$ cat src/rtl/ex_operand_stage_pkg.sv
// rtl/ex_operand_stage_pkg.sv - shared ALU opcodes, operand-source encodings and widths
package ex_operand_stage_pkg;

    localparam int NB_REG_ADDR_DEF = 5;
    localparam int NB_SHAMT        = 5;

    localparam logic [3:0] ALU_SLL  = 4'b0000;
    localparam logic [3:0] ALU_SRL  = 4'b0010;
    localparam logic [3:0] ALU_SRA  = 4'b0011;
    localparam logic [3:0] ALU_SRAV = 4'b0001;
    localparam logic [3:0] ALU_SRLV = 4'b0110;
    localparam logic [3:0] ALU_SLLV = 4'b1010;
    localparam logic [3:0] ALU_ADD  = 4'b1100;
    localparam logic [3:0] ALU_SUB  = 4'b1011;
    localparam logic [3:0] ALU_AND  = 4'b0100;
    localparam logic [3:0] ALU_OR   = 4'b1101;
    localparam logic [3:0] ALU_XOR  = 4'b1110;
    localparam logic [3:0] ALU_NOR  = 4'b0111;
    localparam logic [3:0] ALU_SLT  = 4'b1001;
    localparam logic [3:0] ALU_LUI  = 4'b1111;

    typedef enum logic [1:0] {
        SRC_REG    = 2'b00,
        SRC_IMM    = 2'b01,
        SRC_SHAMT  = 2'b10,
        SRC_SHIFTV = 2'b11
    } src_sel_e;

endpackage

$ cat src/rtl/ex_operand_stage_if.sv
// rtl/ex_operand_stage_if.sv - ALU-facing bundle driven by the operand stage
interface ex_operand_stage_if #(
    parameter int NB_DATA       = 32,
    parameter int NB_ALU_OPCODE = 4,
    parameter int NB_REG_ADDR   = 5
);
    logic [NB_DATA-1:0]       o_first_operator;
    logic [NB_DATA-1:0]       o_second_operator;
    logic [NB_DATA-1:0]       o_store_data;
    logic [NB_ALU_OPCODE-1:0] o_alu_opcode;
    logic                     o_signed_operation;
    logic [NB_REG_ADDR-1:0]   o_wr_addr;
    logic                     o_reg_write;
    logic                     o_valid;

    modport master (
        output o_first_operator, o_second_operator, o_store_data, o_alu_opcode,
               o_signed_operation, o_wr_addr, o_reg_write, o_valid
    );

    modport slave (
        input  o_first_operator, o_second_operator, o_store_data, o_alu_opcode,
               o_signed_operation, o_wr_addr, o_reg_write, o_valid
    );
endinterface

$ cat src/rtl/ex_operand_stage_fwd_select.sv
// rtl/ex_operand_stage_fwd_select.sv - EX/MEM > MEM/WB > register priority forward mux, r0 never forwarded
module ex_operand_stage_fwd_select #(
    parameter int NB_DATA     = 32,
    parameter int NB_REG_ADDR = 5
) (
    input  logic [NB_REG_ADDR-1:0] i_src_addr,
    input  logic [NB_DATA-1:0]     i_reg_data,
    input  logic                   i_exmem_reg_write,
    input  logic [NB_REG_ADDR-1:0] i_exmem_wr_addr,
    input  logic [NB_DATA-1:0]     i_exmem_result,
    input  logic                   i_memwb_reg_write,
    input  logic [NB_REG_ADDR-1:0] i_memwb_wr_addr,
    input  logic [NB_DATA-1:0]     i_memwb_data,
    output logic [NB_DATA-1:0]     o_data,
    output logic                   o_hit
);
    logic src_nonzero;
    logic exmem_hit;
    logic memwb_hit;

    assign src_nonzero = (i_src_addr != '0);
    assign exmem_hit   = i_exmem_reg_write && (i_exmem_wr_addr == i_src_addr) && src_nonzero;
    assign memwb_hit   = i_memwb_reg_write && (i_memwb_wr_addr == i_src_addr) && src_nonzero;

    always_comb begin
        o_data = i_reg_data;
        if (exmem_hit) begin
            o_data = i_exmem_result;
        end else if (memwb_hit) begin
            o_data = i_memwb_data;
        end
    end

    assign o_hit = exmem_hit | memwb_hit;
endmodule

$ cat src/rtl/ex_operand_stage.sv
// rtl/ex_operand_stage.sv - ID/EX operand stage with forwarding and sticky stall capture; EX_OPERAND_STAGE_PERF_EN adds perf counters
module ex_operand_stage
    import ex_operand_stage_pkg::*;
#(
    parameter int NB_DATA       = 32,
    parameter int NB_ALU_OPCODE = 4,
    parameter int NB_REG_ADDR   = NB_REG_ADDR_DEF,
    parameter int NB_IMM        = 16
) (
    input  logic                     i_clock,
    input  logic                     i_reset_n,
    input  logic                     i_stall,
    input  logic                     i_flush,
    input  logic                     i_valid,
    input  logic [NB_DATA-1:0]       i_rs_data,
    input  logic [NB_DATA-1:0]       i_rt_data,
    input  logic [NB_REG_ADDR-1:0]   i_rs_addr,
    input  logic [NB_REG_ADDR-1:0]   i_rt_addr,
    input  logic [NB_REG_ADDR-1:0]   i_wr_addr,
    input  logic [NB_SHAMT-1:0]      i_shamt,
    input  logic [NB_IMM-1:0]        i_imm,
    input  logic                     i_imm_sign_ext,
    input  logic [1:0]               i_src_sel,
    input  logic [NB_ALU_OPCODE-1:0] i_alu_opcode,
    input  logic                     i_signed_operation,
    input  logic                     i_reg_write,
    input  logic                     i_exmem_reg_write,
    input  logic [NB_REG_ADDR-1:0]   i_exmem_wr_addr,
    input  logic [NB_DATA-1:0]       i_exmem_result,
    input  logic                     i_memwb_reg_write,
    input  logic [NB_REG_ADDR-1:0]   i_memwb_wr_addr,
    input  logic [NB_DATA-1:0]       i_memwb_data,
    ex_operand_stage_if.master       alu_if
`ifdef EX_OPERAND_STAGE_PERF_EN
    ,
    output logic [31:0]              o_stall_cycles,
    output logic [31:0]              o_fwd_events
`endif
);
    logic                     valid_q,        valid_d;
    logic [NB_DATA-1:0]       rs_q,           rs_d;
    logic [NB_DATA-1:0]       rt_q,           rt_d;
    logic [NB_REG_ADDR-1:0]   rs_addr_q,      rs_addr_d;
    logic [NB_REG_ADDR-1:0]   rt_addr_q,      rt_addr_d;
    logic [NB_REG_ADDR-1:0]   wr_addr_q,      wr_addr_d;
    logic [NB_SHAMT-1:0]      shamt_q,        shamt_d;
    logic [NB_IMM-1:0]        imm_q,          imm_d;
    logic                     imm_sign_ext_q, imm_sign_ext_d;
    src_sel_e                 src_sel_q,      src_sel_d;
    logic [NB_ALU_OPCODE-1:0] alu_opcode_q,   alu_opcode_d;
    logic                     signed_q,       signed_d;
    logic                     reg_write_q,    reg_write_d;

    logic [NB_DATA-1:0] fwd_rs;
    logic [NB_DATA-1:0] fwd_rt;
    logic               rs_hit;
    logic               rt_hit;
    logic [NB_DATA-1:0] imm_ext;
    logic [NB_DATA-1:0] first_op;
    logic [NB_DATA-1:0] second_op;

    ex_operand_stage_fwd_select #(.NB_DATA(NB_DATA), .NB_REG_ADDR(NB_REG_ADDR)) u_fwd_rs (
        .i_src_addr        (rs_addr_q),
        .i_reg_data        (rs_q),
        .i_exmem_reg_write (i_exmem_reg_write),
        .i_exmem_wr_addr   (i_exmem_wr_addr),
        .i_exmem_result    (i_exmem_result),
        .i_memwb_reg_write (i_memwb_reg_write),
        .i_memwb_wr_addr   (i_memwb_wr_addr),
        .i_memwb_data      (i_memwb_data),
        .o_data            (fwd_rs),
        .o_hit             (rs_hit)
    );

    ex_operand_stage_fwd_select #(.NB_DATA(NB_DATA), .NB_REG_ADDR(NB_REG_ADDR)) u_fwd_rt (
        .i_src_addr        (rt_addr_q),
        .i_reg_data        (rt_q),
        .i_exmem_reg_write (i_exmem_reg_write),
        .i_exmem_wr_addr   (i_exmem_wr_addr),
        .i_exmem_result    (i_exmem_result),
        .i_memwb_reg_write (i_memwb_reg_write),
        .i_memwb_wr_addr   (i_memwb_wr_addr),
        .i_memwb_data      (i_memwb_data),
        .o_data            (fwd_rt),
        .o_hit             (rt_hit)
    );

    // Stall reloads rs/rt with their forwarded values so a result retiring mid-stall survives.
    always_comb begin
        valid_d        = valid_q;
        rs_d           = rs_q;
        rt_d           = rt_q;
        rs_addr_d      = rs_addr_q;
        rt_addr_d      = rt_addr_q;
        wr_addr_d      = wr_addr_q;
        shamt_d        = shamt_q;
        imm_d          = imm_q;
        imm_sign_ext_d = imm_sign_ext_q;
        src_sel_d      = src_sel_q;
        alu_opcode_d   = alu_opcode_q;
        signed_d       = signed_q;
        reg_write_d    = reg_write_q;
        if (i_flush) begin
            valid_d        = 1'b0;
            rs_d           = '0;
            rt_d           = '0;
            rs_addr_d      = '0;
            rt_addr_d      = '0;
            wr_addr_d      = '0;
            shamt_d        = '0;
            imm_d          = '0;
            imm_sign_ext_d = 1'b0;
            src_sel_d      = SRC_REG;
            alu_opcode_d   = '0;
            signed_d       = 1'b0;
            reg_write_d    = 1'b0;
        end else if (i_stall) begin
            rs_d = fwd_rs;
            rt_d = fwd_rt;
        end else begin
            valid_d        = i_valid;
            rs_d           = i_rs_data;
            rt_d           = i_rt_data;
            rs_addr_d      = i_rs_addr;
            rt_addr_d      = i_rt_addr;
            wr_addr_d      = i_wr_addr;
            shamt_d        = i_shamt;
            imm_d          = i_imm;
            imm_sign_ext_d = i_imm_sign_ext;
            src_sel_d      = src_sel_e'(i_src_sel);
            alu_opcode_d   = i_alu_opcode;
            signed_d       = i_signed_operation;
            reg_write_d    = i_reg_write;
        end
    end

    always_ff @(posedge i_clock or negedge i_reset_n) begin
        if (!i_reset_n) begin
            valid_q        <= 1'b0;
            rs_q           <= '0;
            rt_q           <= '0;
            rs_addr_q      <= '0;
            rt_addr_q      <= '0;
            wr_addr_q      <= '0;
            shamt_q        <= '0;
            imm_q          <= '0;
            imm_sign_ext_q <= 1'b0;
            src_sel_q      <= SRC_REG;
            alu_opcode_q   <= '0;
            signed_q       <= 1'b0;
            reg_write_q    <= 1'b0;
        end else begin
            valid_q        <= valid_d;
            rs_q           <= rs_d;
            rt_q           <= rt_d;
            rs_addr_q      <= rs_addr_d;
            rt_addr_q      <= rt_addr_d;
            wr_addr_q      <= wr_addr_d;
            shamt_q        <= shamt_d;
            imm_q          <= imm_d;
            imm_sign_ext_q <= imm_sign_ext_d;
            src_sel_q      <= src_sel_d;
            alu_opcode_q   <= alu_opcode_d;
            signed_q       <= signed_d;
            reg_write_q    <= reg_write_d;
        end
    end

    assign imm_ext = {{(NB_DATA-NB_IMM){imm_sign_ext_q & imm_q[NB_IMM-1]}}, imm_q};

    always_comb begin
        first_op  = fwd_rs;
        second_op = fwd_rt;
        case (src_sel_q)
            SRC_REG: begin
                first_op  = fwd_rs;
                second_op = fwd_rt;
            end
            SRC_IMM: begin
                first_op  = fwd_rs;
                second_op = imm_ext;
            end
            SRC_SHAMT: begin
                first_op  = fwd_rt;
                second_op = {{(NB_DATA-NB_SHAMT){1'b0}}, shamt_q};
            end
            default: begin
                first_op  = fwd_rt;
                second_op = {{(NB_DATA-NB_SHAMT){1'b0}}, fwd_rs[NB_SHAMT-1:0]};
            end
        endcase
    end

    // A bubble presents SLL 0,0 so the ALU result is 0.
    assign alu_if.o_first_operator   = valid_q ? first_op  : '0;
    assign alu_if.o_second_operator  = valid_q ? second_op : '0;
    assign alu_if.o_store_data       = valid_q ? fwd_rt    : '0;
    assign alu_if.o_alu_opcode       = valid_q ? alu_opcode_q : NB_ALU_OPCODE'(ALU_SLL);
    assign alu_if.o_signed_operation = valid_q & signed_q;
    assign alu_if.o_reg_write        = valid_q & reg_write_q;
    assign alu_if.o_wr_addr          = wr_addr_q;
    assign alu_if.o_valid            = valid_q;

`ifdef EX_OPERAND_STAGE_PERF_EN
    logic [31:0] stall_cycles_q;
    logic [31:0] fwd_events_q;

    always_ff @(posedge i_clock or negedge i_reset_n) begin
        if (!i_reset_n) begin
            stall_cycles_q <= '0;
            fwd_events_q   <= '0;
        end else begin
            if (i_stall && !i_flush && (stall_cycles_q != '1)) begin
                stall_cycles_q <= stall_cycles_q + 32'd1;
            end
            if (valid_q && (rs_hit || rt_hit) && (fwd_events_q != '1)) begin
                fwd_events_q <= fwd_events_q + 32'd1;
            end
        end
    end

    assign o_stall_cycles = stall_cycles_q;
    assign o_fwd_events   = fwd_events_q;
`else
    logic unused_fwd_hits;
    assign unused_fwd_hits = rs_hit | rt_hit;
`endif
endmodule

$ cat src/flat_wrapper.sv
// flat-port wrapper written by rule: the top's interface ports become plain ports
module ex_operand_stage_flat import ex_operand_stage_pkg::*;
#(
    parameter int NB_DATA       = 32,
    parameter int NB_ALU_OPCODE = 4,
    parameter int NB_REG_ADDR   = NB_REG_ADDR_DEF,
    parameter int NB_IMM        = 16
)
  (i_clock, i_reset_n, i_stall, i_flush, i_valid, i_rs_data, i_rt_data, i_rs_addr, i_rt_addr, i_wr_addr, i_shamt, i_imm, i_imm_sign_ext, i_src_sel, i_alu_opcode, i_signed_operation, i_reg_write, i_exmem_reg_write, i_exmem_wr_addr, i_exmem_result, i_memwb_reg_write, i_memwb_wr_addr, i_memwb_data, alu_if_o_first_operator, alu_if_o_second_operator, alu_if_o_store_data, alu_if_o_alu_opcode, alu_if_o_signed_operation, alu_if_o_wr_addr, alu_if_o_reg_write, alu_if_o_valid);
  ex_operand_stage_if #(.NB_DATA(NB_DATA), .NB_ALU_OPCODE(NB_ALU_OPCODE), .NB_REG_ADDR(NB_REG_ADDR)) alu_if_i ();
  input  logic i_clock;
  input  logic i_reset_n;
  input  logic i_stall;
  input  logic i_flush;
  input  logic i_valid;
  input  logic [NB_DATA-1:0] i_rs_data;
  input  logic [NB_DATA-1:0] i_rt_data;
  input  logic [NB_REG_ADDR-1:0] i_rs_addr;
  input  logic [NB_REG_ADDR-1:0] i_rt_addr;
  input  logic [NB_REG_ADDR-1:0] i_wr_addr;
  input  logic [NB_SHAMT-1:0] i_shamt;
  input  logic [NB_IMM-1:0] i_imm;
  input  logic i_imm_sign_ext;
  input  logic [1:0] i_src_sel;
  input  logic [NB_ALU_OPCODE-1:0] i_alu_opcode;
  input  logic i_signed_operation;
  input  logic i_reg_write;
  input  logic i_exmem_reg_write;
  input  logic [NB_REG_ADDR-1:0] i_exmem_wr_addr;
  input  logic [NB_DATA-1:0] i_exmem_result;
  input  logic i_memwb_reg_write;
  input  logic [NB_REG_ADDR-1:0] i_memwb_wr_addr;
  input  logic [NB_DATA-1:0] i_memwb_data;
  output wire logic [$bits(alu_if_i.o_first_operator)-1:0] alu_if_o_first_operator;
  output wire logic [$bits(alu_if_i.o_second_operator)-1:0] alu_if_o_second_operator;
  output wire logic [$bits(alu_if_i.o_store_data)-1:0] alu_if_o_store_data;
  output wire logic [$bits(alu_if_i.o_alu_opcode)-1:0] alu_if_o_alu_opcode;
  output wire logic [$bits(alu_if_i.o_signed_operation)-1:0] alu_if_o_signed_operation;
  output wire logic [$bits(alu_if_i.o_wr_addr)-1:0] alu_if_o_wr_addr;
  output wire logic [$bits(alu_if_i.o_reg_write)-1:0] alu_if_o_reg_write;
  output wire logic [$bits(alu_if_i.o_valid)-1:0] alu_if_o_valid;
  assign alu_if_o_first_operator = alu_if_i.o_first_operator;
  assign alu_if_o_second_operator = alu_if_i.o_second_operator;
  assign alu_if_o_store_data = alu_if_i.o_store_data;
  assign alu_if_o_alu_opcode = alu_if_i.o_alu_opcode;
  assign alu_if_o_signed_operation = alu_if_i.o_signed_operation;
  assign alu_if_o_wr_addr = alu_if_i.o_wr_addr;
  assign alu_if_o_reg_write = alu_if_i.o_reg_write;
  assign alu_if_o_valid = alu_if_i.o_valid;
  ex_operand_stage #(.NB_DATA(NB_DATA), .NB_ALU_OPCODE(NB_ALU_OPCODE), .NB_REG_ADDR(NB_REG_ADDR), .NB_IMM(NB_IMM)) u_core (.i_clock(i_clock), .i_reset_n(i_reset_n), .i_stall(i_stall), .i_flush(i_flush), .i_valid(i_valid), .i_rs_data(i_rs_data), .i_rt_data(i_rt_data), .i_rs_addr(i_rs_addr), .i_rt_addr(i_rt_addr), .i_wr_addr(i_wr_addr), .i_shamt(i_shamt), .i_imm(i_imm), .i_imm_sign_ext(i_imm_sign_ext), .i_src_sel(i_src_sel), .i_alu_opcode(i_alu_opcode), .i_signed_operation(i_signed_operation), .i_reg_write(i_reg_write), .i_exmem_reg_write(i_exmem_reg_write), .i_exmem_wr_addr(i_exmem_wr_addr), .i_exmem_result(i_exmem_result), .i_memwb_reg_write(i_memwb_reg_write), .i_memwb_wr_addr(i_memwb_wr_addr), .i_memwb_data(i_memwb_data), .alu_if(alu_if_i));
endmodule
$ cat config.mk
export PLATFORM = asap7
export DESIGN_NAME = ex_operand_stage_flat
export DESIGN_NICKNAME = d
export VERILOG_FILES = /design/src/rtl/ex_operand_stage_pkg.sv /design/src/rtl/ex_operand_stage_if.sv /design/src/rtl/ex_operand_stage_fwd_select.sv /design/src/rtl/ex_operand_stage.sv /design/src/flat_wrapper.sv
export SDC_FILE = /design/constraint.sdc
export NUM_CORES = 1
export LEC_CHECK = 0
export BUFFER_PORTS_ARGS = -buffer_cell BUFx2_ASAP7_75t_R
export CAP_MARGIN = 30
export CORE_MARGIN = 1.2
export CORE_UTILIZATION = 55
export CORNER = WC
export DETAILED_ROUTE_END_ITERATION = 7
export PLACE_DENSITY = 0.83
export SLEW_MARGIN = 20
export SYNTH_ARGS = -nofsm -noshare
export SYNTH_HDL_FRONTEND = slang
export SYNTH_SLANG_ARGS = --single-unit
$ cat constraint.sdc
# times in ps, capacitances in fF
create_clock -name i_clock -period 506 [get_ports i_clock]
set_input_delay 0 -clock i_clock [delete_from_list [all_inputs] [get_ports i_clock]]
set_output_delay 0 -clock i_clock [all_outputs]
set_load 2 [all_outputs]
$ cat asap7_excerpts/config.mk
# Excerpt of asap7/config.mk
# The design's config.mk overrides what is set with ?=.
export DONT_USE_CELLS          = *x1p*_ASAP7* *xp*_ASAP7*
export DONT_USE_CELLS          += SDF* ICG*
export IO_PLACER_H             ?= M4
export IO_PLACER_V             ?= M5
export MIN_ROUTING_LAYER       ?= M2
export MIN_CLK_ROUTING_LAYER   ?= M4
export MAX_ROUTING_LAYER       ?= M7
$ cat asap7_excerpts/tech.lef
# Excerpt of asap7/lef/asap7_tech_1x_201209.lef
LAYER M1
  TYPE ROUTING ;
  DIRECTION VERTICAL ;
  PITCH 0.036 ;
  WIDTH 0.018 ;
END M1
LAYER M2
  TYPE ROUTING ;
  DIRECTION HORIZONTAL ;
  WIDTH 0.018 ;
  PITCH 0.045 0.036 ;
END M2
LAYER M3
  TYPE ROUTING ;
  DIRECTION VERTICAL ;
  PITCH 0.036 ;
  WIDTH 0.018 ;
END M3
LAYER M4
  TYPE ROUTING ;
  DIRECTION HORIZONTAL ;
  PITCH 0.048 ;
  WIDTH 0.024 ;
END M4
LAYER M5
  TYPE ROUTING ;
  DIRECTION VERTICAL ;
  PITCH 0.048 ;
  WIDTH 0.024 ;
END M5
LAYER M6
  TYPE ROUTING ;
  DIRECTION HORIZONTAL ;
  PITCH 0.064 ;
  WIDTH 0.032 ;
END M6
LAYER M7
  TYPE ROUTING ;
  DIRECTION VERTICAL ;
  PITCH 0.064 ;
  WIDTH 0.032 ;
  TYPE ROUTING ;
  DIRECTION VERTICAL ;
END M7
# Excerpt of asap7/lef/asap7sc7p5t_28_R_1x_220121a.lef
SITE asap7sc7p5t
  CLASS CORE ;
  SIZE 0.054 BY 0.270 ;
END asap7sc7p5t
$ cat asap7_excerpts/setRC.tcl
# Excerpt of asap7/setRC.tcl
# Resistance in kohm and capacitance in fF, per um of wire. Final timing uses extracted values instead.
set_layer_rc -layer M2 -resistance 4.62311E-02 -capacitance 1.84542E-01
set_layer_rc -layer M3 -resistance 3.63251E-02 -capacitance 1.53955E-01
set_layer_rc -layer M4 -resistance 2.03083E-02 -capacitance 1.89434E-01
set_layer_rc -layer M5 -resistance 1.93005E-02 -capacitance 1.71593E-01
set_layer_rc -layer M6 -resistance 1.18619E-02 -capacitance 1.76146E-01
set_layer_rc -layer M7 -resistance 1.25311E-02 -capacitance 1.47030E-01
set_wire_rc -signal -resistance 3.23151E-02 -capacitance 1.73323E-01
set_wire_rc -clock -resistance 5.13971E-02 -capacitance 1.44549E-01
$ cat asap7_excerpts/cells.lib
/* Parts of the Liberty data used for synthesis and timing (excerpt, values as in the source). It
   holds, for a selection of cell families, the type with the most instances after synthesis of run
   1. It also covers part of the worst setup path after synthesis of run 1. Delay tables are given
   for some arcs of that path. All files have the units and conditions of the first. Everything else
   is left out. */
/* asap7/lib/NLDM/asap7sc7p5t_INVBUF_RVT_SS_nldm_220122.lib.gz */
library (asap7sc7p5t_INVBUF_RVT_SS_nldm_211120) {
  delay_model : table_lookup;
  capacitive_load_unit (1,ff);
  leakage_power_unit : "1pW";
  time_unit : "1ps";
  voltage_unit : "1V";
  nom_temperature : 100;
  nom_voltage : 0.63;
  operating_conditions (PVT_0P63V_100C) {
    process : 1;
    temperature : 100;
    voltage : 0.63;
  }
  cell (BUFx2_ASAP7_75t_R) {
    area : 0.0729;
    leakage_power () {
      value : 1885.9;
    }
    pin (Y) {
      direction : output;
      function : "A";
    }
    pin (A) {
      direction : input;
      capacitance : 0.5065;
    }
  }
}
/* asap7/lib/NLDM/asap7sc7p5t_OA_RVT_SS_nldm_211120.lib.gz */
library (asap7sc7p5t_OA_RVT_SS_nldm_211120) {
  cell (OA21x2_ASAP7_75t_R) {
    area : 0.10206;
    leakage_power () {
      value : 2495.68;
    }
    pin (Y) {
      direction : output;
      function : "(A1 * B) + (A2 * B)";
    }
    pin (A1) {
      direction : input;
      capacitance : 0.513005;
    }
    pin (A2) {
      direction : input;
      capacitance : 0.542924;
    }
    pin (B) {
      direction : input;
      capacitance : 0.531608;
    }
  }
}
/* asap7/lib/NLDM/asap7sc7p5t_SEQ_RVT_SS_nldm_220123.lib */
library (asap7sc7p5t_SEQ_RVT_SS_nldm_220123) {
  lu_table_template (delay_template_7x7) {
    variable_1 : input_net_transition;
    variable_2 : total_output_net_capacitance;
  }
  cell (DFFASRHQNx1_ASAP7_75t_R) {
    area : 0.37908;
    leakage_power () {
      value : 4004.39;
    }
    pin (QN) {
      direction : output;
      function : "IQN";
      timing () {
        related_pin : "CLK";
        timing_sense : non_unate;
        timing_type : rising_edge;
        cell_fall (delay_template_7x7) {
          index_1 ("5, 10, 20, 40, 80, 160, 320");
          index_2 ("0.72, 1.44, 2.88, 5.76, 11.52, 23.04, 46.08");
          values ( \
            "80.3453, 89.6984, 103.894, 124.444, 157.11, 215.258, 327.35", \
            "82.1774, 91.5516, 105.75, 126.286, 158.988, 217.08, 329.112", \
            "85.879, 95.2297, 109.433, 129.978, 162.66, 220.817, 332.963", \
            "92.7843, 102.134, 116.347, 136.878, 169.595, 227.733, 339.94", \
            "103.8, 113.186, 127.4, 147.952, 180.674, 238.76, 350.848", \
            "119.48, 128.851, 143.06, 163.615, 196.357, 254.443, 366.515", \
            "141.763, 151.05, 165.217, 185.76, 218.484, 276.574, 388.898" \
          );
        }
      }
    }
    pin (CLK) {
      direction : input;
      capacitance : 0.433982;
    }
    pin (D) {
      direction : input;
      capacitance : 0.527811;
    }
    pin (RESETN) {
      direction : input;
      capacitance : 0.704025;
    }
    pin (SETN) {
      direction : input;
      capacitance : 1.02641;
    }
    ff (IQN,IQNN) {
      clear : "!SETN";
      clocked_on : "CLK";
      next_state : "!D";
      preset : "!RESETN";
    }
  }
}
/* asap7/lib/NLDM/asap7sc7p5t_SIMPLE_RVT_SS_nldm_211120.lib.gz */
library (asap7sc7p5t_SIMPLE_RVT_SS_nldm_211120) {
  lu_table_template (delay_template_7x7_x1) {
    variable_1 : input_net_transition;
    variable_2 : total_output_net_capacitance;
  }
  cell (OR3x1_ASAP7_75t_R) {
    area : 0.08748;
    pin (Y) {
      direction : output;
      function : "(A) + (B) + (C)";
      timing () {
        related_pin : "C";
        timing_sense : positive_unate;
        timing_type : combinational;
        cell_fall (delay_template_7x7_x1) {
          index_1 ("5, 10, 20, 40, 80, 160, 320");
          index_2 ("0.72, 1.44, 2.88, 5.76, 11.52, 23.04, 46.08");
          values ( \
            "43.1336, 48.6578, 57.6897, 73.1781, 101.795, 157.706, 269.092", \
            "44.2832, 49.8127, 58.8612, 74.3498, 102.966, 158.86, 270.26", \
            "46.2898, 51.8108, 60.8392, 76.32, 104.954, 160.882, 272.265", \
            "49.9615, 55.4759, 64.4735, 79.9924, 108.598, 164.506, 275.89", \
            "55.8616, 61.5917, 70.8082, 86.4769, 115.17, 171.063, 282.463", \
            "63.9555, 70.0792, 79.7669, 95.8531, 124.937, 181.136, 292.48", \
            "75.9836, 82.5547, 92.858, 109.67, 139.301, 195.703, 307.468" \
          );
        }
      }
    }
    pin (A) {
      direction : input;
      capacitance : 0.549179;
    }
    pin (B) {
      direction : input;
      capacitance : 0.510903;
    }
    pin (C) {
      direction : input;
      capacitance : 0.511424;
    }
  }
}
# The excerpt's cells in the synthesized netlist of run 1
[synth_cell_usage] cell="OA21x2" count=114 total_area_um2=11.635
[synth_cell_usage] cell="DFFASRHQNx1" count=110 total_area_um2=41.699
[synth_cell_usage] cell="BUFx2" count=102 total_area_um2=7.436
[synth_cell_usage] cell="OR3x1" count=64 total_area_um2=5.599
[synth_cell_usage] cell="types not in the excerpt (35)" count=694 total_area_um2=80.525
[synth_cell_usage] cell="all cells" count=1084 total_area_um2=146.894

# Worst setup path after synthesis of run 1, arc by arc
# OpenSTA, ideal clock, no wires.
[synth_launch] path_type="reg2reg" launch_clk_at_ps=0.0
[synth_path_arcs] cell="DFFASRHQNx1" arc="CLK->QN" edge_in_out="rise->fall" input_transition_ps=0.0 fanout=6 load_fF=4.55 arc_delay_ps=113.9 out_arrival_ps=113.9
[synth_path_arcs] cell="AND5x2" arc="B->Y" edge_in_out="fall->fall" input_transition_ps=75.7 fanout=3 load_fF=2.25 arc_delay_ps=61.2 out_arrival_ps=175.2
[synth_path_arcs] cell="OR5x1" arc="E->Y" edge_in_out="fall->fall" input_transition_ps=21.0 fanout=1 load_fF=1.12 arc_delay_ps=77.8 out_arrival_ps=253.0
[synth_path_arcs] cell="BUFx6f" arc="A->Y" edge_in_out="fall->fall" input_transition_ps=30.6 fanout=7 load_fF=7.84 arc_delay_ps=37.9 out_arrival_ps=290.9
[synth_path_arcs] cell="BUFx6f" arc="A->Y" edge_in_out="fall->fall" input_transition_ps=20.7 fanout=10 load_fF=8.33 arc_delay_ps=35.0 out_arrival_ps=325.8
[synth_path_arcs] cell="OR3x1" arc="C->Y" edge_in_out="fall->fall" input_transition_ps=21.2 fanout=2 load_fF=0.97 arc_delay_ps=48.5 out_arrival_ps=374.3
[synth_path_arcs] cell="OA31x2" arc="B1->Y" edge_in_out="fall->fall" input_transition_ps=21.9 fanout=3 load_fF=2.73 arc_delay_ps=52.0 out_arrival_ps=426.2
[synth_path_arcs] cell="AOI21x1" arc="A2->Y" edge_in_out="fall->rise" input_transition_ps=27.0 fanout=1 load_fF=0.53 arc_delay_ps=18.9 out_arrival_ps=445.1
[synth_path_end] arrival_time_ps=445.1 required_ps=468.3 path_slack_ps=23.2

==> results of run 1 <==
## cells by family after synthesis
logic type	Yosys count	share of synthesized area
buf+inv	201	0.09439
flops	110	0.2839
compound gates	417	0.3779
simple gates	338	0.2249
other cells	1	0.0002978
xor+xnor	17	0.01866
## synth_stat cells, drive strengths merged
cell,number
BUF,126
OA21,114
DFFASRHQN,110
AO21,81
NOR2,80
INV,75
AND2,67
OR3,64
OA31,60
OAI21,50
AOI21,37
NOR3,34
AND3,29
AOI221,24
AND4,23
OAI22,19
OR4,15
AO31,13
XNOR2,12
NAND2,11
OR2,8
OA211,6
AO32,5
XOR2,5
AND5,4
OA221,4
OR5,3
AO221,1
AO22,1
AOI211,1
OA22,1
TIEHI,1
## per-layer routing
metal / up-vias / GRT usage / part of all wire
M7: - / 0 / 0
M6: 0 / 0 / 0
M5: 0 / 0.04467 / 0.052
M4: 264 / 0.05720 / 0.17
M3: 1719 / 0.3439 / 0.50
M2: 8105 / 0.3541 / 0.27
M1: 5477 / - / -
## flip-flops by register name (all words and copies together), names as in the netlist
signal                   cells
u_core.rt_addr_q             5
u_core.alu_if.o_valid        1
u_core.rt_q                 32
u_core.rs_addr_q             5
u_core.shamt_q               5
u_core.imm_q                16
u_core.alu_if.o_wr_addr      5
u_core.alu_opcode_q          4
u_core.imm_sign_ext_q        1
u_core.rs_q                 32
u_core.reg_write_q           1
u_core.signed_q              1
u_core.src_sel_q             2
## cells in the final DEF, fill, tap and decap left out, types with 2 or more instances in the layout
cell	n
NAND2x1	9
AND3x1	28
NOR3x1	34
OR4x1	15
OR3x1	64
OA211x2	6
NOR2x1	79
XOR2x2	5
AOI21x1	37
AND5x1	2
OA21x2	114
BUFx2	699
INVx1	72
OAI21x1	50
AO32x1	5
INVx5	2
OA31x2	60
BUFx4f	2
AND4x1	23
BUFx3	119
AO31x2	13
INVx6	2
AOI221x1	24
OR2x2	8
OAI22x1	19
NAND2x2	2
INVx4	3
XNOR2x2	11
BUFx6f	37
AND5x2	2
BUFx5	9
OR5x1	3
AND2x2	66
OA221x2	4
AO21x1	81
DFFASRHQNx1	110
BUFx4	9
BUFx12f	2
TIEHIx1	110
## how the worst max path moves through the flow
stage | startpoint | end | slack, ps | cells after the start
floorplan | u_core.rt_addr_q[0] | u_core.rt_q[1] | 23 | 7
global placement | u_core.rt_addr_q[3] | alu_if_o_first_operator[5] | -3 | 8
detailed placement | u_core.rt_addr_q[3] | alu_if_o_first_operator[5] | -12 | 8
CTS | u_core.rt_addr_q[3] | alu_if_o_first_operator[15] | -119 | 8
global route | u_core.rt_addr_q[3] | alu_if_o_first_operator[9] | -147 | 8
finish | u_core.rt_addr_q[3] | alu_if_o_first_operator[9] | -132 | 8
## area by class of cell
cell class | instances | area (µm²) | share of cell area
inverter | 75 | 3.383 | 0.01569
tap | 118 | 3.441 | 0.01597
multi-input combinational | 772 | 91.65 | 0.4252
tie | 110 | 4.811 | 0.02232
sequential | 110 | 41.70 | 0.1935
clock inverter | 6 | 0.6707 | 0.003112
clock buffer | 10 | 0.9914 | 0.004600
timing repair buffer | 869 | 68.88 | 0.3196
## power groups by stage
stage                     Clock, mW  Sequential (mW)  Combinational (mW)
after floorplan                   0            0.161               0.155
after global placement            0            0.163               0.211
after detailed placement          0            0.163               0.213
after CTS                     0.111            0.159               0.260
after global routing          0.114            0.160               0.293
final                         0.111            0.159               0.285
## timing repair
action	in CTS	in global routing
setup endpoints to repair	104	128
cloned	0	2
pin swaps	15	26
hold endpoints to repair	169	61
setup buffers	25	17
hold buffers	327	99
## through the flow
| stage | worst slack, ps | util | area, µm² | hold WS (ps) | TNS (ps) |
|---|---|---|---|---|---|
| floorplan | 23.22 | - | 151.7 | -28.25 | 0 |
| global placement | -2.585 | 0.6807 | 176.2 | 36.66 | -2.585 |
| detailed placement | -11.79 | 0.6807 | 176.2 | 37.22 | -71.85 |
| CTS | -118.9 | 0.7968 | 206.3 | -56.56 | -10394 |
| global route | -147.2 | 0.8324 | 215.5 | 0.8300 | -12748 |
| finish | -132.1 | 0.8324 | 215.5 | -0.02108 | -11728 |
## critical path, stage by stage, from the launching register on
cell and delay, ps:
DFFASRHQNx1 122, AND5x2 63, OR5x1 84, BUFx6f 41, NOR2x2 28, BUFx6f 42, OA31x2 61, AOI221x1 39
BUFx3 51
==> impl_metrics.json, run 1 <==
{
  "outcome": "finished with violations",
  "failed_checks": "negative hold slack, negative setup slack",
  "fp.coreArea_um2": 258.9,
  "io_pins": 298,
  "grt_max_degree": 60,
  "critical_path_class": "flop to primary output",
  "cp.required_ps": 506,
  "syn_inst": 1084,
  "fin_crit_ps": 638.1,
  "avgSynthCellArea_um2": 0.1355,
  "power_uw": 555.1,
  "synth_area_leaders": "DFFASRHQNx1, OA31x2, OA21x2",
  "die_area_um2": 351.3,
  "die_y_um": 18.74,
  "fp-row-count": 59,
  "final_nets": 2137,
  "seqPwrFrac": 0.287,
  "cp_max_fo": 10,
  "period_share": 1.261,
  "cts_max_level": 3,
  "drt_iter0_drc": 413,
  "insertedDiodeCount": 0,
  "drv_slew": 0,
  "wl_per_cell_um": 2.597,
  "holdPathStages": 6,
  "hp-class": "input port to flop",
  "yosysUniqueCellTypes": 39,
  "p_int_uw": 330.0,
  "seq_area_frac_synth": 0.2839,
  "m4_length_um": 936,
  "synth_top_area_cell": "DFFASRHQNx1",
  "slew_headroom": 0.2288,
  "rr_startpoint": "u_core.rt_addr_q[3]",
  "cts-root-buf": "BUFx4",
  "reg2reg_to": "u_core.rt_q[3]",
  "gp_congestion": 0.6031,
  "fin_cells": 2070,
  "clk_pin_slew_ps": 52,
  "placed_cells": 1584,
  "max-clock-path-buffers": 2,
  "grt_pass1_vias": 13810,
  "drt-m2-wl_um": 1449,
  "numCtsBuffers": 9,
  "clkPwrFrac": 0.200,
  "worstMarginPinSlew_ps": 246.8,
  "routed-wl-m3_um": 2710,
  "fillers": 989,
  "syn_area_um2": 146.9,
  "regToRegSetupSlack_ps": -74,
  "drc": 0,
  "cts.sinks": 110,
  "drive_gt1_frac": 0.6060,
  "synth-seq-cells": 110,
  "p_leak_nw": 2593,
  "finClkSkew_ps": 10.43,
  "setup_viol": 124,
  "synth_warnings": 1,
  "critPathArrivalTime_ps": 638,
  "min_to": "u_core.rs_q[4]",
  "via_per_inst": 7.519,
  "synth_top_area_share": 0.2839,
  "fp.dieW_um": 18.74,
  "pwr-share-comb": 0.513,
  "hold_slack_ps": -0.02108,
  "grtUsageTotal": 0.1642,
  "worst_slack_ps": -132.1,
  "p_sw_frac": 0.4009,
  "hold_path_startpoint": "i_rs_data[4]",
  "maxCapViolCount": 0,
  "routed_wl_um": 5376,
  "syn_to_final_growth_pct": 46.72,
  "first_pass_iters": 4,
  "critPathCaptureType": "primary output",
  "route.vias.total": 15570,
  "grt_overflow_total": 0,
  "hold_viol": 1,
  "antenna_left": 0,
  "power.switching_uw": 222.6,
  "grt_pass1_wl_um": 7319,
  "power.density_nw_per_um2": 2576,
  "grt_setup_unrepaired": "yes",
  "peakVddDrop_mv": 1.914,
  "start_util": 0.5673,
  "cp-start-kind": "flop",
  "numPortBuffers": 297,
  "clk_latency_ps": 103,
  "reg2regPathDepth": 9,
  "fmax_mhz": 1567,
  "cts_tree": "done",
  "hpwl_um": 3319
}
(Power assumes the default switching activity.)
==> run 2: changes to the inputs <==
- PLACE_DENSITY: 0.83 -> 0.84
==> impl_metrics.json, run 2 (same netlist as run 1, synthesis figures left out) <==
{
  "power_uw": 565.2,
  "routed_wl_um": 5530,
  "grtUsageTotal": 0.1703,
  "via_per_inst": 7.662,
  "grt_pass1_vias": 14040,
  "insertedDiodeCount": 0,
  "drt_iter0_drc": 404,
  "critPathMaxStageDelay_ps": 128,
  "place_area_um2": 176.4,
  "fmax_mhz": 1550,
  "fin_cells": 2065,
  "antenna_left": 0,
  "hp-class": "input port to flop",
  "cts_tree": "done",
  "drv_slew": 0,
  "cp.required_ps": 506,
  "postLayoutCellArea_um2": 217.4,
  "p_leak_nw": 2650,
  "numPortBuffers": 297,
  "hold_slack_ps": 2.193,
  "hpwl_um": 3259,
  "cts-root-buf": "BUFx4",
  "path_cells": "BUFx3, AND2x2, OR3x1, BUFx6f, BUFx6f, OA31x2, OA31x2, AOI221x1, BUFx3",
  "die_area_um2": 351.3,
  "placed_cells": 1586,
  "hold_viol": 0,
  "fillers": 929,
  "grt_pass1_wl_um": 7547,
  "fp.dieW_um": 18.74,
  "start_util": 0.5673,
  "cp-start-kind": "flop",
  "grt_setup_unrepaired": "yes",
  "outcome": "finished with violations",
  "clk_pin_slew_ps": 54,
  "cts.sinks": 110,
  "cts_max_level": 3,
  "drive_gt1_frac": 0.6086,
  "layout_commonest_cell": "BUFx2",
  "final_nets": 2132,
  "fp-row-count": 59,
  "power.density_nw_per_um2": 2599,
  "layout_common_cells": "BUFx2, BUFx3, OA21x2, DFFASRHQNx1, TIEHIx1",
  "io_pins": 298,
  "drc": 0,
  "grt_overflow_total": 0,
  "numCtsBuffers": 9,
  "syn_to_final_growth_pct": 48.03,
  "crit_slowest_cell": "DFFASRHQNx1",
  "clk_latency_ps": 106,
  "grt_max_degree": 68,
  "period_share": 1.275,
  "cp_top_family": "buffers and inverters",
  "finClkSkew_ps": 10.50,
  "wl_per_cell_um": 2.678,
  "failed_checks": "negative setup slack",
  "worst_slack_ps": -139.3,
  "critical_path_class": "flop to primary output",
  "peakVddDrop_mv": 1.627,
  "fin_crit_ps": 645.3,
  "critPathCaptureType": "primary output",
  "gp_congestion": 0.6058,
  "top_regs": "u_core.rs_q (32), u_core.rt_q (32), u_core.imm_q (16)",
  "slew_headroom": 0.04245,
  "maxCapViolCount": 0,
  "fp.coreArea_um2": 258.9,
  "crit_buf_inv": 4,
  "critPathArrivalTime_ps": 645,
  "cp_max_fo": 12,
  "utilization": 0.8398,
  "route.vias.total": 15820,
  "setup_viol": 129,
  "max-clock-path-buffers": 2,
  "first_pass_iters": 4,
  "worstMarginPinSlew_ps": 306.4,
  "die_y_um": 18.74
}
==> run 2: cell types whose count changed in the layout (fill, tap and decap cells not counted), moves of 4 or more <==
cell    previous run  this run
AND2x2            66        62
NOR3x2             0         8
NOR3x1            34        26
BUFx6f            37        41
BUFx3            119       132
AND2x4             1         5
BUFx2            699       678
==> run 2: area by class of cell <==
cell class / count / area, µm² / share of cell area
Clock buffer: 10 / 1.094 / 0.005029
Tap cell: 118 / 3.441 / 0.01582
Timing Repair Buffer: 864 / 69.14 / 0.3180
Multi-Input combinational cell: 772 / 92.92 / 0.4273
Clock inverter: 6 / 0.9623 / 0.004425
Tie cell: 110 / 4.811 / 0.02213
Inverter: 75 / 3.383 / 0.01556
Sequential cell: 110 / 41.70 / 0.1918
==> run 2: routing by layer <==
metal / wire length [µm] / vias up / global-route usage
M1: - / 5461 / -
M2: 1518 / 8157 / 0.3487
M3: 2750 / 1851 / 0.3604
M4: 894 / 346 / 0.05933
M5: 365 / 4 / 0.06219
M6: 0 / 2 / 0
M7: 0 / - / 0
==> run 2: worst paths after layout <==
path	to	from	cells past startpoint	slack, ps
hold reg to reg	u_core.rs_q[23]	u_core.rs_q[23]	3	140
setup reg to reg	u_core.rt_q[15]	u_core.rt_addr_q[4]	8	-41
setup / recovery	alu_if_o_first_operator[26]	u_core.rt_addr_q[3]	9	-139
max in group asynchronous	u_core.rs_addr_q[4]	i_reset_n	6	395
hold / removal	u_core.rt_q[26]	i_rt_data[26]	6	2
min in group asynchronous	u_core.rs_q[28]	i_reset_n	6	15
==> run 2: what timing repair did <==
action | 4_1_cts | 5_1_grt
setup buffers | 17 | 11
hold endpoints to repair | 172 | 62
cloned | 1 | 0
endpoints found under the setup margin | 127 | 139
hold buffers | 326 | 111
pin swaps | 22 | 17
==> run 2: power by group <==
group	leakage, nW	total, mW	internal, mW	switching, mW
registers	230	0.159	0.151	0.00766
clock network	31.8	0.118	0.0388	0.0789
logic	2390	0.288	0.145	0.141
total	2650	0.565	0.335	0.228
==> run 2: per-stage QoR <==
stage / setup TNS, ps / worst slack, ps
3_3_place_gp: -8.766 / -3.922
3_5_place_dp: -44.05 / -5.533
2_1_floorplan: 0 / 23.22
6_report: -12413 / -139.3
4_1_cts: -11145 / -126.6
5_1_grt: -14042 / -153.7
==> run 2: worst register-to-register path: cells and delay by family, from the launching register on <==
| kind | cells | stage delay (ps) |
|---|---|---|
| buffers and inverters | 3 | 128 |
| AOI/OAI and AO/OA | 3 | 119 |
| DFF | 1 | 125 |
| and+or+nand+nor | 2 | 139 |
==> run 3: changes to the inputs <==
- CORE_UTILIZATION: 55 -> 50
- CTS_CLUSTER_SIZE: unset -> 24
- PLACE_DENSITY: 0.84 -> 0.81
- clock period: 506 -> 570 ps (I/O delays scaled with it)
==> impl_metrics.json, run 3 (same netlist as run 1, synthesis figures left out) <==
{
  "outcome": "finished with violations",
  "failed_checks": "negative setup slack",
  "hpwl_um": 3160,
  "hold_slack_ps": 5.252,
  "utilization": 0.7471,
  "hp-class": "input port to flop",
  "worstMarginPinSlew_ps": 259.0,
  "finClkSkew_ps": 8.135,
  "routed_wl_um": 5165,
  "cp-start-kind": "flop",
  "grt_pass1_vias": 13230,
  "regToRegSetupSlack_ps": -12,
  "top_regs": "u_core.rs_q (32), u_core.rt_q (32), u_core.imm_q (16)",
  "cts-root-buf": "BUFx4",
  "drv_slew": 0,
  "max-clock-path-buffers": 2,
  "numPortBuffers": 297,
  "cp.required_ps": 570,
  "start_util": 0.5142,
  "min_to": "u_core.rs_q[30]",
  "worst_slack_ps": -71.37,
  "drt_iter0_drc": 356,
  "setup_viol": 107,
  "io_pins": 298,
  "hold_viol": 0,
  "rr_startpoint": "u_core.rt_addr_q[3]",
  "final_nets": 2104,
  "die_y_um": 19.54,
  "fmax_mhz": 1559,
  "gp_congestion": 0.5790,
  "power.density_nw_per_um2": 2269,
  "fp-row-count": 62,
  "critPathMaxStageDelay_ps": 116,
  "clk_pin_slew_ps": 50,
  "seqCellArea_um2": 41.70,
  "die_area_um2": 381.8,
  "cts_tree": "done",
  "via_per_inst": 7.522,
  "drt-m2-wl_um": 1575,
  "grt_max_degree": 61,
  "insertedDiodeCount": 0,
  "fp.dieW_um": 19.54,
  "layout_commonest_cell": "BUFx2",
  "slew_headroom": 0.1906,
  "drc": 0,
  "wl_per_cell_um": 2.529,
  "maxCapViolCount": 0,
  "grt_overflow_total": 0,
  "cp_max_fo": 16,
  "holdPathStages": 6,
  "pre_cts_ws_ps": 27.26,
  "reg2reg_to": "u_core.rt_q[1]",
  "placed_cells": 1538,
  "antenna_left": 0,
  "postLayoutCellArea_um2": 213.4,
  "route.vias.total": 15360,
  "numCtsBuffers": 9,
  "fillers": 1276,
  "peakVddDrop_mv": 1.245,
  "crit_slowest_cell": "DFFASRHQNx1",
  "fp.coreArea_um2": 285.7,
  "power_uw": 484.3,
  "grt_pass1_wl_um": 7206,
  "drive_gt1_frac": 0.5996,
  "layout_common_cells": "BUFx2, BUFx3, OA21x2, DFFASRHQNx1, TIEHIx1",
  "clk_latency_ps": 104,
  "first_pass_iters": 4,
  "m4_length_um": 782,
  "critPathArrivalTime_ps": 641,
  "finalSetupTns_ps": -5097,
  "cts.sinks": 110,
  "fin_crit_ps": 641.4,
  "grtUsageTotal": 0.1472,
  "period_share": 1.125,
  "routed-wl-m3_um": 2557,
  "path_cells": "XNOR2x2, OR5x2, BUFx6f, BUFx12f, OR3x1, OA31x2, AOI221x1, BUFx3",
  "reg2regPathDepth": 9,
  "p_leak_nw": 2563,
  "cts_max_level": 3,
  "multi_input_area_um2": 91.66,
  "critPathCaptureType": "primary output",
  "syn_to_final_growth_pct": 45.29,
  "critical_path_class": "flop to primary output",
  "grt_setup_unrepaired": "yes",
  "place_area_um2": 171.4,
  "hold_path_startpoint": "i_exmem_result[30]",
  "fin_cells": 2042
}
run 3: changes by cell type in the layout (fill, tap and decap cells not counted), moves of 3 or more:
cell,delta
NOR3x2,-8
BUFx6f,-20
BUFx2,-11
BUFx12f,+3
BUFx4f,+4
BUFx3,-8
INVx3,+3
BUFx5,+5
NOR3x1,+8
run 3: how the worst max path moves through the flow:
stage / start / end / slack (ps)
2_1_floorplan: u_core.rt_addr_q[0] / u_core.rt_q[1] / 87
4_1_cts: u_core.rt_addr_q[3] / alu_if_o_first_operator[15] / -62
6_report: u_core.rt_addr_q[3] / alu_if_o_first_operator[24] / -71
3_3_place_gp: u_core.rs_addr_q[4] / alu_if_o_first_operator[15] / 32
5_1_grt: u_core.rt_addr_q[3] / alu_if_o_first_operator[24] / -87
3_5_place_dp: u_core.rs_addr_q[4] / alu_if_o_first_operator[21] / 27
run 3: repair_timing:
| action | 4_1_cts | 5_1_grt |
|---|---|---|
| setup buffers | 21 | 30 |
| hold buffers | 317 | 114 |
| gates cloned | 6 | 2 |
| setup endpoints to repair | 96 | 96 |
| endpoints found under the hold margin | 177 | 42 |
| pin swaps | 22 | 26 |
run 3: final cells by class:
class | instances | share of cell area
clock buffer | 9 | 0.004304
clock inverter | 6 | 0.004577
inverter | 75 | 0.01585
multi-input combinational | 772 | 0.4295
sequential | 110 | 0.1954
tap | 124 | 0.01694
tie | 110 | 0.02254
timing repair buffer | 836 | 0.3109
run 3: worst max-delay path: cells and delay by family, from the launching register on:
family / cells / cell delay, ps
xor+xnor: 1 / 64
flops: 1 / 116
simple gates: 2 / 145
buf+inv: 3 / 118
compound gates: 2 / 91
run 3: power by group:
| group | switching [mW] | internal, mW |
|---|---|---|
| Sequential | 0.00616 | 0.134 |
| Clock | 0.0654 | 0.0276 |
| Combinational | 0.121 | 0.127 |
| Total | 0.192 | 0.289 |
run 3: per-layer routing:
layer	GRT usage	vias to the layer above	share of wire
M1	-	5411	-
M2	0.3244	8108	0.30
M3	0.3032	1589	0.50
M4	0.04763	249	0.15
M5	0.04182	2	0.048
M6	0	0	0.00019
M7	0	-	0
